$ cat config.mk
export PLATFORM = asap7
export DESIGN_NAME = mpu_dispatch_ctrl
export DESIGN_NICKNAME = d
export VERILOG_FILES = /design/src/rtl/pkg_mpu.sv /design/src/rtl/mpu_commit_collect.sv /design/src/rtl/mpu_dispatch_ctrl.sv
export SDC_FILE = /design/constraint.sdc
export NUM_CORES = 1
export LEC_CHECK = 0
export ABC_AREA = 0
export BUFFER_PORTS_ARGS = -buffer_cell BUFx4_ASAP7_75t_R
export CAP_MARGIN = 20
export CELL_PAD_IN_SITES_DETAIL_PLACEMENT = 0
export CELL_PAD_IN_SITES_GLOBAL_PLACEMENT = 2
export CORE_MARGIN = 2
export CORE_UTILIZATION = 32
export CORNER = BC
export CTS_CLUSTER_DIAMETER = 10
export DETAILED_ROUTE_END_ITERATION = 16
export GPL_ROUTABILITY_DRIVEN = 0
export GPL_TIMING_DRIVEN = 0
export PLACE_DENSITY_LB_ADDON = 0.25
export SLEW_MARGIN = 40
export SYNTH_ARGS = -nofsm -noshare
export SYNTH_HDL_FRONTEND = slang
export SYNTH_SLANG_ARGS = --single-unit
$ cat constraint.sdc
# times in ps, capacitances in fF
create_clock -name clock -period 240 [get_ports clock]
set_input_delay 24 -clock clock [delete_from_list [all_inputs] [get_ports clock]]
set_output_delay 24 -clock clock [all_outputs]
set_load 2 [all_outputs]
$ cat src/rtl/pkg_mpu.sv
// Shared types for the MPU dispatch controller: FSM encoding and latched dispatch request.
package pkg_mpu;

  localparam int unsigned P_NUM_TPU = 16;
  localparam int unsigned P_THID_W  = 8;
  localparam int unsigned P_LEN_W   = 10;

  typedef enum logic [1:0] {
    IDLE,
    ISSUE,
    WAIT_CMT,
    DONE
  } dispatch_fsm_t;

  typedef struct packed {
    logic [P_THID_W-1:0]  thid;
    logic [P_LEN_W-1:0]   base;
    logic [P_LEN_W-1:0]   length;
    logic [P_NUM_TPU-1:0] en_tpu;
  } dispatch_req_t;

endpackage

$ cat src/rtl/mpu_commit_collect.sv
// Accumulates per-lane commit pulses against the dispatch lane mask and flags when all have landed.
module mpu_commit_collect #(
  parameter int unsigned NUM_TPU = 16
) (
  input  logic               clock,
  input  logic               reset,
  input  logic               i_en,
  input  logic               i_clr,
  input  logic [NUM_TPU-1:0] i_mask,
  input  logic [NUM_TPU-1:0] i_commit,
  output logic               o_all_done
);

  logic [NUM_TPU-1:0] r_cmt;

  always_ff @(posedge clock or negedge reset) begin
    if (!reset) begin
      r_cmt <= '0;
    end else if (i_clr) begin
      r_cmt <= '0;
    end else if (i_en) begin
      r_cmt <= r_cmt | (i_commit & i_mask);
    end
  end

  assign o_all_done = (r_cmt == i_mask);

endmodule

$ cat src/rtl/mpu_dispatch_ctrl.sv
// Dispatch sequencer: streams one thread program to the enabled TPUs and collects their commits.
// Optional watchdog on the commit wait is enabled with `define MPU_DISPATCH_WDOG_EN.
module mpu_dispatch_ctrl
  import pkg_mpu::*;
#(
  parameter int unsigned NUM_TPU = P_NUM_TPU,
  parameter int unsigned THID_W  = P_THID_W,
  parameter int unsigned LEN_W   = P_LEN_W,
  parameter int unsigned WDOG_W  = 16
) (
  input  logic               clock,
  input  logic               reset,
  input  logic               I_Req_Dispatch,
  input  logic [THID_W-1:0]  I_ThID,
  input  logic [LEN_W-1:0]   I_Base,
  input  logic [LEN_W-1:0]   I_Length,
  input  logic [NUM_TPU-1:0] I_En_TPU,
  output logic               O_Ack_Dispatch,
  output logic               O_Req_IMem,
  output logic [LEN_W-1:0]   O_Addr_IMem,
  output logic               O_Issue_V,
  output logic [NUM_TPU-1:0] O_En_Issue,
  output logic [THID_W-1:0]  O_ThID,
  input  logic [NUM_TPU-1:0] I_Stall_TPU,
  input  logic [NUM_TPU-1:0] I_Commit_TPU,
  output logic               O_Commit,
  output logic               O_Busy,
  output logic               O_Error
);

  dispatch_fsm_t    r_state, w_state_d;
  dispatch_req_t    r_req;
  logic [LEN_W-1:0] r_offset;
  logic             r_issue_v;

  logic w_ack, w_req_imem, w_commit;
  logic w_stall, w_empty, w_last, w_all_done, w_wdog_expire;

  assign w_stall = |(I_Stall_TPU & r_req.en_tpu);
  assign w_empty = (I_Length == '0) || (I_En_TPU == '0);
  assign w_last  = (r_offset == (r_req.length - LEN_W'(1)));

  always_comb begin
    w_state_d  = r_state;
    w_ack      = 1'b0;
    w_req_imem = 1'b0;
    w_commit   = 1'b0;
    case (r_state)
      IDLE: begin
        if (I_Req_Dispatch) begin
          w_ack     = 1'b1;
          w_state_d = w_empty ? DONE : ISSUE;
        end
      end
      ISSUE: begin
        if (!w_stall) begin
          w_req_imem = 1'b1;
          if (w_last) w_state_d = WAIT_CMT;
        end
      end
      WAIT_CMT: begin
        if (w_all_done || w_wdog_expire) w_state_d = DONE;
      end
      DONE: begin
        w_commit  = 1'b1;
        w_state_d = IDLE;
      end
      default: w_state_d = IDLE;
    endcase
  end

  always_ff @(posedge clock or negedge reset) begin
    if (!reset) begin
      r_state   <= IDLE;
      r_req     <= '0;
      r_offset  <= '0;
      r_issue_v <= 1'b0;
    end else begin
      r_state   <= w_state_d;
      r_issue_v <= w_req_imem;
      if (w_ack) begin
        r_req    <= '{thid: I_ThID, base: I_Base, length: I_Length, en_tpu: I_En_TPU};
        r_offset <= '0;
      end else if (w_req_imem) begin
        r_offset <= r_offset + LEN_W'(1);
      end
    end
  end

  mpu_commit_collect #(
    .NUM_TPU (NUM_TPU)
  ) u_commit_collect (
    .clock      (clock),
    .reset      (reset),
    .i_en       ((r_state == ISSUE) || (r_state == WAIT_CMT)),
    .i_clr      (r_state == DONE),
    .i_mask     (r_req.en_tpu),
    .i_commit   (I_Commit_TPU),
    .o_all_done (w_all_done)
  );

`ifdef MPU_DISPATCH_WDOG_EN
  logic [WDOG_W-1:0] r_wdog;
  logic              r_err;

  // DONE is entered on the same edge the counter reaches all-ones.
  assign w_wdog_expire = (r_state == WAIT_CMT) &&
                         (r_wdog == ({WDOG_W{1'b1}} - WDOG_W'(1)));

  always_ff @(posedge clock or negedge reset) begin
    if (!reset) begin
      r_wdog <= '0;
      r_err  <= 1'b0;
    end else begin
      r_err <= w_wdog_expire && !w_all_done;
      if ((r_state == ISSUE) && (w_state_d == WAIT_CMT)) begin
        r_wdog <= '0;
      end else if (r_state == WAIT_CMT) begin
        r_wdog <= r_wdog + WDOG_W'(1);
      end
    end
  end

  assign O_Error = r_err;
`else
  // Watchdog absent: the commit wait never times out.
  assign w_wdog_expire = (WDOG_W == 0);
  assign O_Error       = 1'b0;
`endif

  assign O_Ack_Dispatch = w_ack;
  assign O_Req_IMem     = w_req_imem;
  assign O_Addr_IMem    = w_req_imem ? (r_req.base + r_offset) : '0;
  assign O_Issue_V      = r_issue_v;
  assign O_En_Issue     = r_req.en_tpu;
  assign O_ThID         = r_req.thid;
  assign O_Commit       = w_commit;
  assign O_Busy         = (r_state != IDLE) || w_ack;

endmodule

Word level (Yosys, flattened, before mapping)
Cells that the tools add are included.
{ "classes": {"n_addsub": 3, "n_eq_ne": 9, "n_mux": 16, "n_bitwise": 3, "n_reduce_logical": 11} }
{ "op_table": {"columns": ["operator", "count"], "rows": [
  ["$and A16 B16 Y16", 2],
  ["$mux W16", 2],
  ["$mux W10", 3],
  ["$eq A16 B16 Y1", 1],
  ["$logic_not A16 Y1", 1],
  ["$or A16 B16 Y16", 1],
  ["$reduce_or A16 Y1", 1],
  ["$add A10 B1 Y10 const B", 1],
  ["$add A10 B10 Y10", 1],
  ["$eq A10 B10 Y1", 1],
  ["$logic_not A10 Y1", 1],
  ["$mux W2", 5],
  ["$sub A10 B1 Y10 const B", 1],
  ["$ne A2 B2 Y1 const B", 4],
  ["$pmux W2 S4", 1],
  ["$reduce_bool A2 Y1", 3],
  ["$mux W1", 5],
  ["$eq A2 B2 Y1 const B", 2],
  ["$reduce_and A4 Y1", 1],
  ["$logic_or A1 B1 Y1", 3],
  ["$eq A2 B1 Y1 const B", 1],
  ["$logic_not A2 Y1", 1]
]} }
{ "word_totals": {"reg_bits": 73, "input_bits": 79, "output_inout_bits": 40, "wordCells": 50} }

Depth between registers and ports, before layout
Gate-level depths: netlist of run 1.
{ "logic_depth": {"depth_word": 6, "depth_mapped": 10, "ltp_nobuf": 10} }

Cells and area by module
Synthesis of run 1 repeated with hierarchy kept, for this count alone.
{ "hier_totals": {"hier_cells": 476, "area_unflattened_um2": 66.412} }
{ "modules_own_cells": {"columns": ["module", "instances", "cells_per_inst", "area_each_um2", "seq_area_each_um2"], "rows": [
  ["mpu_dispatch_ctrl", 1, 387, 52.750, 21.608],
  ["mpu_commit_collect", 1, 89, 13.661, 6.065]
]} }

Least setup slack after synthesis of run 1
OpenSTA, ideal clock, no wires.
{ "synth_timing": {"kind": "reg-to-output", "start": "reg r_offset[0]", "end": "out O_Addr_IMem[8]", "t_arrival_ps": 246.1, "required_time_ps": 216.0, "slack_ps": -30.1, "stages_incl_launch_ff": 11, "path_buffers": 0, "cell_sequence": "DFFASRHQNx1 > OR2x2 > FAx1 > INVx1 > MAJx2 > OA221x2 > OA21x2 > MAJx2 > MAJx2 > XNOR2x2 > AND2x2"} }
{ "synth_via": {"elab_chain_len": 2} }
{ "synth_lines": {"columns": ["element", "line", "text"], "rows": [
  ["from (decl)", "mpu_dispatch_ctrl.sv:33", "logic [LEN_W-1:0] r_offset;"],
  ["from (signal assigned)", "mpu_dispatch_ctrl.sv:85", "r_offset <= r_offset + LEN_W'(1);"],
  ["$add A10 B10 Y10", "mpu_dispatch_ctrl.sv:133", "assign O_Addr_IMem = w_req_imem ? (r_req.base + r_offset) : '0;"],
  ["$mux W10", "mpu_dispatch_ctrl.sv:133", null],
  ["to (decl)", "mpu_dispatch_ctrl.sv:20", "output logic [LEN_W-1:0] O_Addr_IMem,"]
]} }
No other way between the ends.

Final worst setup path of run 1
{ "layout_timing": {"start": "reg r_req[26] (netlist bit)", "end": "out O_Addr_IMem[8]"} }
{ "layout_via": {"elab_chain_len": 2} }
{ "layout_lines": {"columns": ["element", "line", "text"], "rows": [
  ["from (decl)", "mpu_dispatch_ctrl.sv:32", "dispatch_req_t r_req;"],
  ["from (signal assigned)", "mpu_dispatch_ctrl.sv:82", "r_req <= '{thid: I_ThID, base: I_Base, length: I_Length, en_tpu: I_En_TPU};"],
  ["$add A10 B10 Y10", "mpu_dispatch_ctrl.sv:133", null],
  ["$mux W10", "mpu_dispatch_ctrl.sv:133", null]
]} }
No other way between the ends.

==> metrics.cfg, run 1 <==
[status]
status = finished with violations
violations = hold timing, setup timing

[detailed_routing]
dr_wl_m3_um = 749
ant_nets = 0
wl_m4_um = 145
drtIter0Drc = 85
wire_per_inst_um = 2.05
routed-via-count = 4985
drc = 0
routed_wl_um = 1710
vias_per_cell = 5.98
dr.pass1.iters = 4
drt-m2-wl_um = 680

[placement]
post_dp_cell_area_um2 = 82.8
dp_slack_ps = -55.9
port_buffers = 117
place_hpwl_um = 1300

[yosys]
synth.distinct_cells = 33
netlist_area_um2 = 64.6
yosys.area.top_type_share_pct = 42.8
yosysMostFrequentCell = DFFASRHQNx1
ys.flop_type = DFFASRHQNx1
synth-seq-cells = 73
synth_common_cells = DFFASRHQNx1 (73), INVx1 (50), AO21x1 (49), BUFx2 (49), AND2x2 (40)
synth_top_area_cell = DFFASRHQNx1
synth.area.top_cells = DFFASRHQNx1 (43%), AO21x1 (6.6%), XOR2x2 (6.5%)
synth_comb_area_leader = simple AND/OR/NAND/NOR gates
avgSynthCellArea_um2 = 0.138
syn-instance-count = 467
synthAdderAreaFrac_pct = 1.74
synth-simple-area-share_pct = 19.8
synth_compound_area_share_pct = 15.5
ys_warn_count = 1
async_flop_share_pct = 100
yosysSeqAreaShare_pct = 42.8
synth_xor_area_share_pct = 10.7

[sta]
slew_violations = 0
finalWorstSetupSlack_ps = -88.1
setup_violations = 17
period_needed_ps = 328
fmax_mhz = 3050
min_period_over_period_pct = 137
finalClockSkew_ps = 2.61
hold_viol = 3
rsz0062_at_grt = true
tightest_slew_ps = 173
whs_ps = -2.81
slew_headroom_pct = 45.9

[layout]
postLayoutCellArea_um2 = 90.8
diodes = 0
final_nets = 806
drive_above_1_share_pct = 52.1
fill_cells = 1100
syn_to_final_growth_pct = 40.5
fin_util_pct = 45.7

[pwr]
p_switching_uw = 954
p_seq_share_pct = 30.9
powerDensity_nw_per_um2 = 30500
p_leak_uw = 0.0536
peakVddDrop_mv = 5.72
switching_share_pct = 34.4
power_frac_comb_pct = 57.9
clockPowerShare_pct = 11.1
internal-power_uw = 1820

[critical_path]
rr_startpoint = O_En_Issue[7]
critPathCaptureType = primary output
criticalPathCategory = register to primary output
cp_max_fo = 2
r2r-end = r_offset[9]
rrSetupSlack_ps = -14
required_ps = 216
worstPathArrival_ps = 304
r2r_cells = 9
critPathLaunchType = register

[clock_network]
clock_sinks = 73
cts-root-buf = BUFx4
cts_tree = built
cts.clk_slew.worst_paths_ps = 18
clk_latency_ps = 48
cts_max_level = 3
cts_buffer_depth = 2
cts_made_buffers = 9

[floorplanning]
io_pins = 119
dieWidth_um = 18.2
rows = 52
die-area_um2 = 332
die_y_um = 18.2
initial_core_util_pct = 32.5
core_area_um2 = 199

[global_routing]
grt_max_degree = 74
grt_pass1_wl_um = 2590
grt_overflow_total = 0
grt_usage_pct = 6.32
grt_pass1_vias = 4910

[min_path]
worstHoldPathType = primary input to asynchronous set/reset pin

[job]
drv_cap = 0

[worst max-delay path: stages (launching register included)]
cell and delay, ps:
DFFASRHQNx1 48, OR2x2 24, FAx1 20, INVx1 12
MAJx2 23, OA221x2 23, OA21x2 19, MAJx2 21
MAJx2 20, XNOR2x2 21, AND2x4 14, BUFx6f 11
[power groups by stage]
stage	clock network, uW	logic (uW)	registers [uW]
6_report	309	1610	858
5_1_grt	330	1680	870
4_1_cts	313	1570	861
3_5_place_dp	0	1430	887
3_3_place_gp	0	1420	884
2_1_floorplan	0	1110	865
[placed cells by master (no fill, tap or decap), types with 5 or more instances in the layout]
| cell type | n |
|---|---|
| OR5x1 | 5 |
| AND2x2 | 31 |
| AND2x4 | 9 |
| NOR2x1 | 22 |
| BUFx4 | 115 |
| XOR2x2 | 26 |
| TIEHIx1 | 73 |
| OA211x2 | 5 |
| XNOR2x2 | 15 |
| AO21x1 | 49 |
| DFFASRHQNx1 | 73 |
| OA21x2 | 21 |
| BUFx6f | 16 |
| OR2x2 | 10 |
| MAJx2 | 7 |
| NAND2x1 | 13 |
| INVx1 | 48 |
| AO22x1 | 7 |
| BUFx2 | 62 |
| BUFx3 | 41 |
| OR4x1 | 11 |
| AND3x1 | 26 |
| OR3x1 | 5 |
[flip-flops by register name, summed over array words and instances, names as in the netlist]
name and cells:
r_req 20, r_offset 10, O_En_Issue 16, O_Issue_V 1, r_state 2, u_commit_collect.r_cmt 16, O_ThID 8
[what timing repair did]
item / CTS / global route
pin swaps: 23 / 22
setup buffers: 29 / 13
setup endpoints to repair: 58 / 19
hold buffers: 19 / 1
gates resized for setup: 50 / 7
hold endpoints to repair: 19 / 4
gates cloned: 1 / 0
[area by class of cell]
cell class	count	area [um^2]	share of cell area, %
well taps	104	3.03	3.34
flip-flops and latches	73	27.7	30.5
clock inverters	2	0.160	0.177
repair buffers	177	17.6	19.3
tie cells	74	3.24	3.56
inverters	54	2.52	2.78
plain buffers	48	3.75	4.12
multi-input cells	289	31.5	34.7
clock buffers	12	1.40	1.54
[how the worst max path moves through the flow]
stage                            from        endpoint  cells past startpoint  slack, ps
after floorplan           r_offset[0]  O_Addr_IMem[8]                     10        -30
after global placement    r_offset[0]  O_Addr_IMem[8]                     11        -55
after detailed placement  r_offset[0]  O_Addr_IMem[8]                     11        -56
after CTS                   r_req[26]  O_Addr_IMem[8]                     11        -90
after global routing        r_req[26]  O_Addr_IMem[8]                     11        -96
final                       r_req[26]  O_Addr_IMem[8]                     11        -88
[routing by layer]
metal	part of all wire, %	up-vias	global-route usage (%)
M1	-	1950	-
M2	40	2701	13.7
M3	44	251	11.7
M4	8.5	83	2.53
M5	7.8	0	3.38
M6	0	0	0
M7	0	-	0
[per-stage QoR]
stage	setup TNS (ps)	std cells	hold slack (ps)	total power, uW
2_1_floorplan	-30.1	539	7.10	1980
3_3_place_gp	-509	760	44.4	2310
3_5_place_dp	-543	760	44.7	2320
4_1_cts	-557	823	0.750	2750
5_1_grt	-700	833	0.552	2880
6_report	-556	833	-2.81	2770
[cell families (layout without fill, tap and decap cells)]
family	Yosys count	count (layout)
AND/OR/NAND/NOR	141	141
buffers and inverters	103	293
AO/OA/AOI/OAI	97	97
flip-flops	73	73
XOR/XNOR	43	43
adder cells (fa/ha/maj)	8	8
other	2	74
Power figures use the tool's default switching activity.
==> run 2: changes to the inputs <==
- ABC_AREA: 0 -> 1
==> run 2 against run 1 <==
Against the previous run: critical path depth decreased by 1; largest power group unchanged; combinational power increased by 19%; maximum frequency increased by 19%; the flow finishes with violations (setup timing); sequential share of layout area decreased by 2.8 points.
==> metrics.cfg, run 2 <==
[sta]
period_needed_ps = 276  ; -51.7 ps
setup_violations = 11  ; -6
finalClockSkew_ps = 3.40  ; +0.792 ps
slew_violations = 0  ; unchanged
tightest_slew_ps = 69.5  ; -104 ps
slew_headroom_pct = 78.3  ; +32 points
fmax_mhz = 3620  ; +19%
finalWorstSetupSlack_ps = -36.3  ; +51.7 ps
tns_ps = -239  ; +317 ps
min_period_over_period_pct = 115  ; -22 points
rsz0062_at_grt = true
hold_viol = 0  ; -3

[yosys]
synth.area.top_cells = DFFASRHQNx1 (39%), NOR2x1 (9.1%), AO21x1 (7.0%)
synth_common_cells = INVx1 (87), NOR2x1 (74), DFFASRHQNx1 (73)
syn-instance-count = 547  ; +17%
yosysMostFrequentCell = INVx1
netlist_area_um2 = 70.9  ; +9.6%
async_flop_share_pct = 100  ; unchanged
yosysSeqAreaShare_pct = 39.0  ; -3.8 points
avgSynthCellArea_um2 = 0.130  ; -6.4%
synth.distinct_cells = 40  ; +21%
synth-seq-cells = 73  ; unchanged
ys.flop_type = DFFASRHQNx1
ys_warn_count = 1  ; unchanged
yosys.area.top_type_share_pct = 39.0  ; -3.8 points
synth_top_area_cell = DFFASRHQNx1

[global_routing]
grt_pass1_wl_um = 2820  ; +8.7%
grt_usage_pct = 6.11  ; -0.21 points
grt_pass1_vias = 5505  ; +12%
grt_overflow_total = 0  ; unchanged
grt_max_degree = 74  ; unchanged

[critical_path]
critPathCaptureType = primary output
path_delay_family = compound AO/OA/AOI/OAI gates
critPathLaunchType = register
cp_common_cell = NOR2x1
criticalPathCategory = register to primary output
cp_max_fo = 2  ; unchanged
required_ps = 216  ; about the same
slowest_delay_ps = 48  ; about the same
cpMaxStageDelayCell = DFFASRHQNx1
cp.buffers_inverters = 2  ; unchanged
worstPathArrival_ps = 252  ; -52 ps
worstPathCellList = NOR2x1, INVx2, FAx1, AO221x2, NAND3x1, AOI21x1, OAI22x1, AND2x2, NOR2x1, BUFx4f

[pwr]
powerDensity_nw_per_um2 = 31300  ; +2.6%
switching_share_pct = 39.7  ; +5.3 points
power_frac_comb_pct = 61.0  ; +3.1 points
clockPowerShare_pct = 9.8  ; -1.3 points
peakVddDrop_mv = 6.49  ; +13%
p_switching_uw = 1240  ; +30%
p_leak_uw = 0.0576  ; +7.5%
internal-power_uw = 1890  ; +3.7%
p_seq_share_pct = 29.2  ; -1.7 points

[clock_network]
cts_buffer_depth = 2  ; unchanged
cts-root-buf = BUFx4
cts_tree = built
cts_made_buffers = 9  ; unchanged
clk_latency_ps = 48  ; about the same
clock_sinks = 73  ; unchanged
cts.clk_slew.worst_paths_ps = 19  ; about the same
cts_max_level = 3  ; unchanged

[min_path]
worstHoldPathType = primary input to register

[floorplanning]
die-area_um2 = 357  ; +7.5%
rows = 54  ; +3.8%
initial_core_util_pct = 32.9  ; +0.31 points
die_y_um = 18.9  ; +3.7%
dieWidth_um = 18.9  ; +3.7%
core_area_um2 = 216  ; +8.6%
io_pins = 119  ; unchanged

[placement]
place_hpwl_um = 1360  ; +4.6%
dp.cells = 844  ; +11%
port_buffers = 117  ; unchanged

[detailed_routing]
routed_wl_um = 1780  ; +4.4%
dr.pass1.iters = 4  ; unchanged
ant_nets = 0  ; unchanged
vias_per_cell = 5.77  ; -3.6%
wire_per_inst_um = 1.86  ; -9.3%
drtIter0Drc = 70  ; -18%
drc = 0  ; unchanged
drt-m2-wl_um = 703  ; +3.4%
dr_wl_m3_um = 865  ; +15%
wl_m4_um = 122  ; -16%
routed-via-count = 5530  ; +11%

[layout]
fin_cells = 959  ; +15%
diodes = 0  ; unchanged
drive_above_1_share_pct = 44.8  ; -7.4 points
largest_reg_flops = 20  ; unchanged
final_cell_mix = BUFx4 (115), INVx1 (83), BUFx2 (83)
fin_util_pct = 46.3  ; +0.59 points
final_nets = 926  ; +15%
final_common_cell = BUFx4
regMostFlops = r_req
syn_to_final_growth_pct = 41.0

[status]
status = finished with violations
violations = setup timing

[job]
drv_cap = 0  ; unchanged

run 2: cell count changes after synthesis, moves of 7 or more:
cell	change
INVx1	+37
XOR2x2	-15
AND2x2	-26
AO21x1	+8
BUFx2	-13
NOR2x1	+52
NAND3x1	+7
NAND2x1	+12
OAI22x1	+7
OAI21x1	+9
NAND2x2	+11
AOI21x1	+11
OR2x2	-8
AO22x1	-10
run 2: final timing paths:
kind,start,to,slack [ps],depth (start not counted)
worst max-delay path,r_req[26],O_Addr_IMem[8],-36,10
worst min-delay path,I_En_TPU[6],O_En_Issue[6],4,3
worst max register to register,r_offset[1],r_offset[8],16,8
worst min register to register,u_commit_collect.r_cmt[9],u_commit_collect.r_cmt[9],52,2
max in group asynchronous,reset,r_req[34],169,4
min in group asynchronous,reset,O_ThID[7],7,3
run 2: final cells by class:
class	count	area (um^2)
buffer	39	3.02
tap	108	3.15
tie	74	3.24
clock inverter	4	0.321
fill	1208	116
sequential	73	27.7
multi-input combinational	337	36.1
timing repair buffer	216	20.6
inverter	96	4.53
clock buffer	12	1.30
run 2: kinds of logic (layout without fill, tap and decap cells):
kind of cell	count (synthesis)	in the layout	synth area share, %
and+or+nand+nor	192	192	26.7
buffers and inverters	135	367	10.5
AOI/OAI and AO/OA	110	110	15.8
DFF	73	73	39.0
xor gates and xnor gates	31	31	7.04
adders and majority gates	4	4	0.843
other	2	74	0.123
run 2: power by group through the flow:
| stage | registers (uW) | clock network (uW) | logic (uW) |
|---|---|---|---|
| finish | 914 | 307 | 1910 |
| global route | 928 | 331 | 2000 |
| CTS | 916 | 317 | 1910 |
| detailed placement | 982 | 0 | 1680 |
| global placement | 981 | 0 | 1670 |
| floorplan | 948 | 0 | 1360 |
run 2: metal layers:
metal / global-route usage (%) / share of wire [%] / vias up
M5: 2.54 / 5.2 / 0
M3: 12.1 / 48 / 247
M4: 2.24 / 6.8 / 85
M2: 13.0 / 39 / 2976
M6: 0 / 0 / 0
M1: - / - / 2222
M7: 0 / 0 / -
run 2: metrics by stage:
step	hold slack (ps)	setup WS, ps	power, uW	instance area, um^2
after detailed placement	44.6	-13.4	2660	89.1
after floorplan	7.10	15.9	2300	74.0
final	4.30	-36.3	3130	99.9
after CTS	1.59	-40.5	3150	99.0
after global placement	44.5	-12.6	2650	89.1
after global routing	0.529	-50.8	3260	99.9
run 2: timing repair:
action                                  in CTS  in global routing
pin swaps                                   19                  9
endpoints found under the hold margin       45                 25
hold buffers                                45                  1
resized for setup                           36                  2
setup buffers                               45                  6
endpoints found under the setup margin      12                 12
cloned                                       1                  0
run 2: worst min-delay path: cells and delay by family:
kind | cells | cell delay (ps)
buffers and inverters | 2 | 28
AO/OA/AOI/OAI | 1 | 15
==> run 3: changes to the inputs <==
- ABC_AREA: 1 -> not set
- CELL_PAD_IN_SITES_DETAIL_PLACEMENT: 0 -> 1
- CELL_PAD_IN_SITES_GLOBAL_PLACEMENT: 2 -> 1
- CORE_UTILIZATION: 32 -> 39
==> run 3 against run 2 <==
Against the previous run: the run still ends with setup timing unresolved; non-clock buffer count shrank 33; clock power grew 21%; first-iteration DRC count grew 70%; sequential share of layout area grew 2.6 points; clock skew grew 0.48 ps.
==> metrics.cfg, run 3 (synthesized netlist as in run 1, its figures left out) <==
[sta]
min_period_over_period_pct = 136  ; +21 points
rsz0062_at_grt = true
period_needed_ps = 326  ; +49.4 ps
slew_headroom_pct = 70.6  ; -7.7 points
tightest_slew_ps = 94.1  ; +24.6 ps
fmax_mhz = 3070  ; -15%
finalWorstSetupSlack_ps = -85.8  ; -49.4 ps
whs_ps = 3.70  ; -0.598 ps
tns_ps = -606  ; -367 ps
setup_violations = 18  ; +7
slew_violations = 0  ; unchanged
hold_viol = 0  ; unchanged
finalClockSkew_ps = 3.88  ; +0.480 ps

[detailed_routing]
vias_per_cell = 6.17  ; +7.0%
ant_nets = 0  ; unchanged
drc = 0  ; unchanged
dr_wl_m3_um = 780  ; -9.8%
routed-via-count = 5072  ; -8.3%
drtIter0Drc = 119  ; +70%
dr.pass1.iters = 4  ; unchanged
wire_per_inst_um = 2.07  ; +12%
wl_m4_um = 178  ; +46%
drt-m2-wl_um = 614  ; -13%
routed_wl_um = 1710  ; -4.4%

[clock_network]
cts_max_level = 3  ; unchanged
cts.clk_slew.worst_paths_ps = 19  ; about the same
cts_tree = built
clk_latency_ps = 48  ; about the same
cts_made_buffers = 9  ; unchanged
clock_sinks = 73  ; unchanged
cts_buffer_depth = 2  ; unchanged
cts-root-buf = BUFx4

[placement]
port_buffers = 117  ; unchanged
place_hpwl_um = 1320  ; -3.3%

[floorplanning]
rows = 47  ; -13%
dieWidth_um = 16.9  ; -11%
die_y_um = 16.9  ; -11%
initial_core_util_pct = 39.8  ; +7.0 points
core_area_um2 = 162  ; -25%
io_pins = 119  ; unchanged
die-area_um2 = 285  ; -20%

[min_path]
worstHoldPathType = primary input to register
hold_depth = 3  ; unchanged
holdCritStartpoint = I_Commit_TPU[11]

[pwr]
power_frac_comb_pct = 56.0  ; -5.0 points
peakVddDrop_mv = 6.14  ; -5.3%
p_switching_uw = 961  ; -23%
p_seq_share_pct = 30.7  ; +1.5 points
p_leak_uw = 0.0546  ; -5.2%
clockPowerShare_pct = 13.2  ; +3.4 points
powerDensity_nw_per_um2 = 30700  ; -1.9%
switching_share_pct = 34.2  ; -5.5 points
internal-power_uw = 1850  ; -2.0%

[layout]
multi_input_area_um2 = 31.7  ; -12%
fill_cells = 1163  ; -3.7%
largest_reg_flops = 20  ; unchanged
final_nets = 803  ; -13%
seq_area_um2 = 27.7  ; unchanged
syn_to_final_growth_pct = 41.5
regMostFlops = r_req
final_common_cell = BUFx4
diodes = 0  ; unchanged
drive_above_1_share_pct = 52.2  ; +7.4 points
final_cell_mix = BUFx4 (115), DFFASRHQNx1 (73), TIEHIx1 (73)

[critical_path]
slowest_delay_ps = 47  ; -2 ps
worstPathCellList = OR2x2, FAx1, INVx1, MAJx2, OA221x2, OA21x2, MAJx2, MAJx2, XNOR2x2, AND2x4, BUFx6f
cp.buffers_inverters = 2  ; unchanged
worstPathArrival_ps = 302  ; +49 ps
criticalPathCategory = register to primary output
rr_startpoint = O_En_Issue[10]
path_delay_family = adder cells
startpoint = r_req[26]
cp_common_cell = MAJx2
r2r-end = r_offset[9]
endpoint = O_Addr_IMem[8]
critPathCaptureType = primary output
cpMaxStageDelayCell = DFFASRHQNx1
required_ps = 216  ; about the same
critPathLaunchType = register
r2r_cells = 9  ; +1
rrSetupSlack_ps = -18  ; -34 ps
cp_max_fo = 2  ; unchanged
cp.depth = 11  ; +1

[global_routing]
grt_max_degree = 74  ; unchanged
grt_pass1_wl_um = 2620  ; -7.2%
grt_pass1_vias = 4991  ; -9.3%
grt_usage_pct = 7.31  ; +1.2 points
grt_overflow_total = 0  ; unchanged

[job]
drv_cap = 0  ; unchanged

[status]
violations = setup timing
status = finished with violations

-- run 3: cell types whose count changed in the layout (fill, tap and decap cells not counted), sizes merged, moves of 11 or more --
cell,change
XOR2,+15
AND2,+25
BUF,-31
NAND2,-23
AOI21,-11
NOR2,-56
INV,-44
-- run 3: worst reg2reg max path, stage delays in order, from the launching register on --
cell         delay, ps
DFFASRHQNx1         49
INVx3                9
AO22x2              21
AO221x1             23
OR3x1               23
BUFx3               16
OR5x1               40
OR4x1               35
XNOR2x1             21
NOR2x2               8
-- run 3: final cells by class --
cell class / count / area share [%]
well taps: 94 / 3.00
inverters: 54 / 2.76
flip-flops and latches: 73 / 30.3
plain buffers: 48 / 4.08
tie cells: 74 / 3.54
clock inverters: 2 / 0.207
repair buffers: 174 / 19.5
multi-input cells: 289 / 34.6
clock buffers: 14 / 2.04
-- run 3: worst min-delay path by stage --
stage | to | slack (ps)
2_1_floorplan | O_En_Issue[0] | 7
3_3_place_gp | r_req[35] | 44
3_5_place_dp | r_req[35] | 45
4_1_cts | u_commit_collect.r_cmt[11] | 2
5_1_grt | r_req[35] | 0.4
6_report | u_commit_collect.r_cmt[11] | 4
-- run 3: routing by layer --
layer,up-vias,part of all wire (%),global-route usage [%]
M7,-,0,0
M4,84,10,3.50
M6,0,0,0
M3,288,46,13.8
M2,2754,36,14.9
M1,1946,-,-
M5,0,7.7,3.84
-- run 3: what timing repair did --
item / CTS / global route
gates resized for setup: 46 / 11
hold endpoints to repair: 21 / 3
setup buffers: 21 / 12
gates cloned: 1 / 0
hold buffers: 20 / 2
pin swaps: 15 / 19
endpoints found under the setup margin: 59 / 20
-- run 3: per-stage QoR --
stage	total power (uW)	utilization, %	cells	area [um^2]	setup slack (ps)
final	2810	56.3	822	91.5	-85.8
after global routing	2910	56.3	822	91.5	-96.8
after CTS	2800	54.9	807	89.2	-90.3
after detailed placement	2320	50.8	750	82.5	-56.2
after global placement	2300	50.8	750	82.5	-55.2
after floorplan	1980	-	539	67.8	-30.1
-- run 3: power by group through the flow --
stage / clock network (uW) / logic, uW / registers [uW]
2_1_floorplan: 0 / 1110 / 865
3_5_place_dp: 0 / 1430 / 886
4_1_cts: 376 / 1560 / 863
5_1_grt: 390 / 1640 / 880
6_report: 371 / 1580 / 865
3_3_place_gp: 0 / 1420 / 883
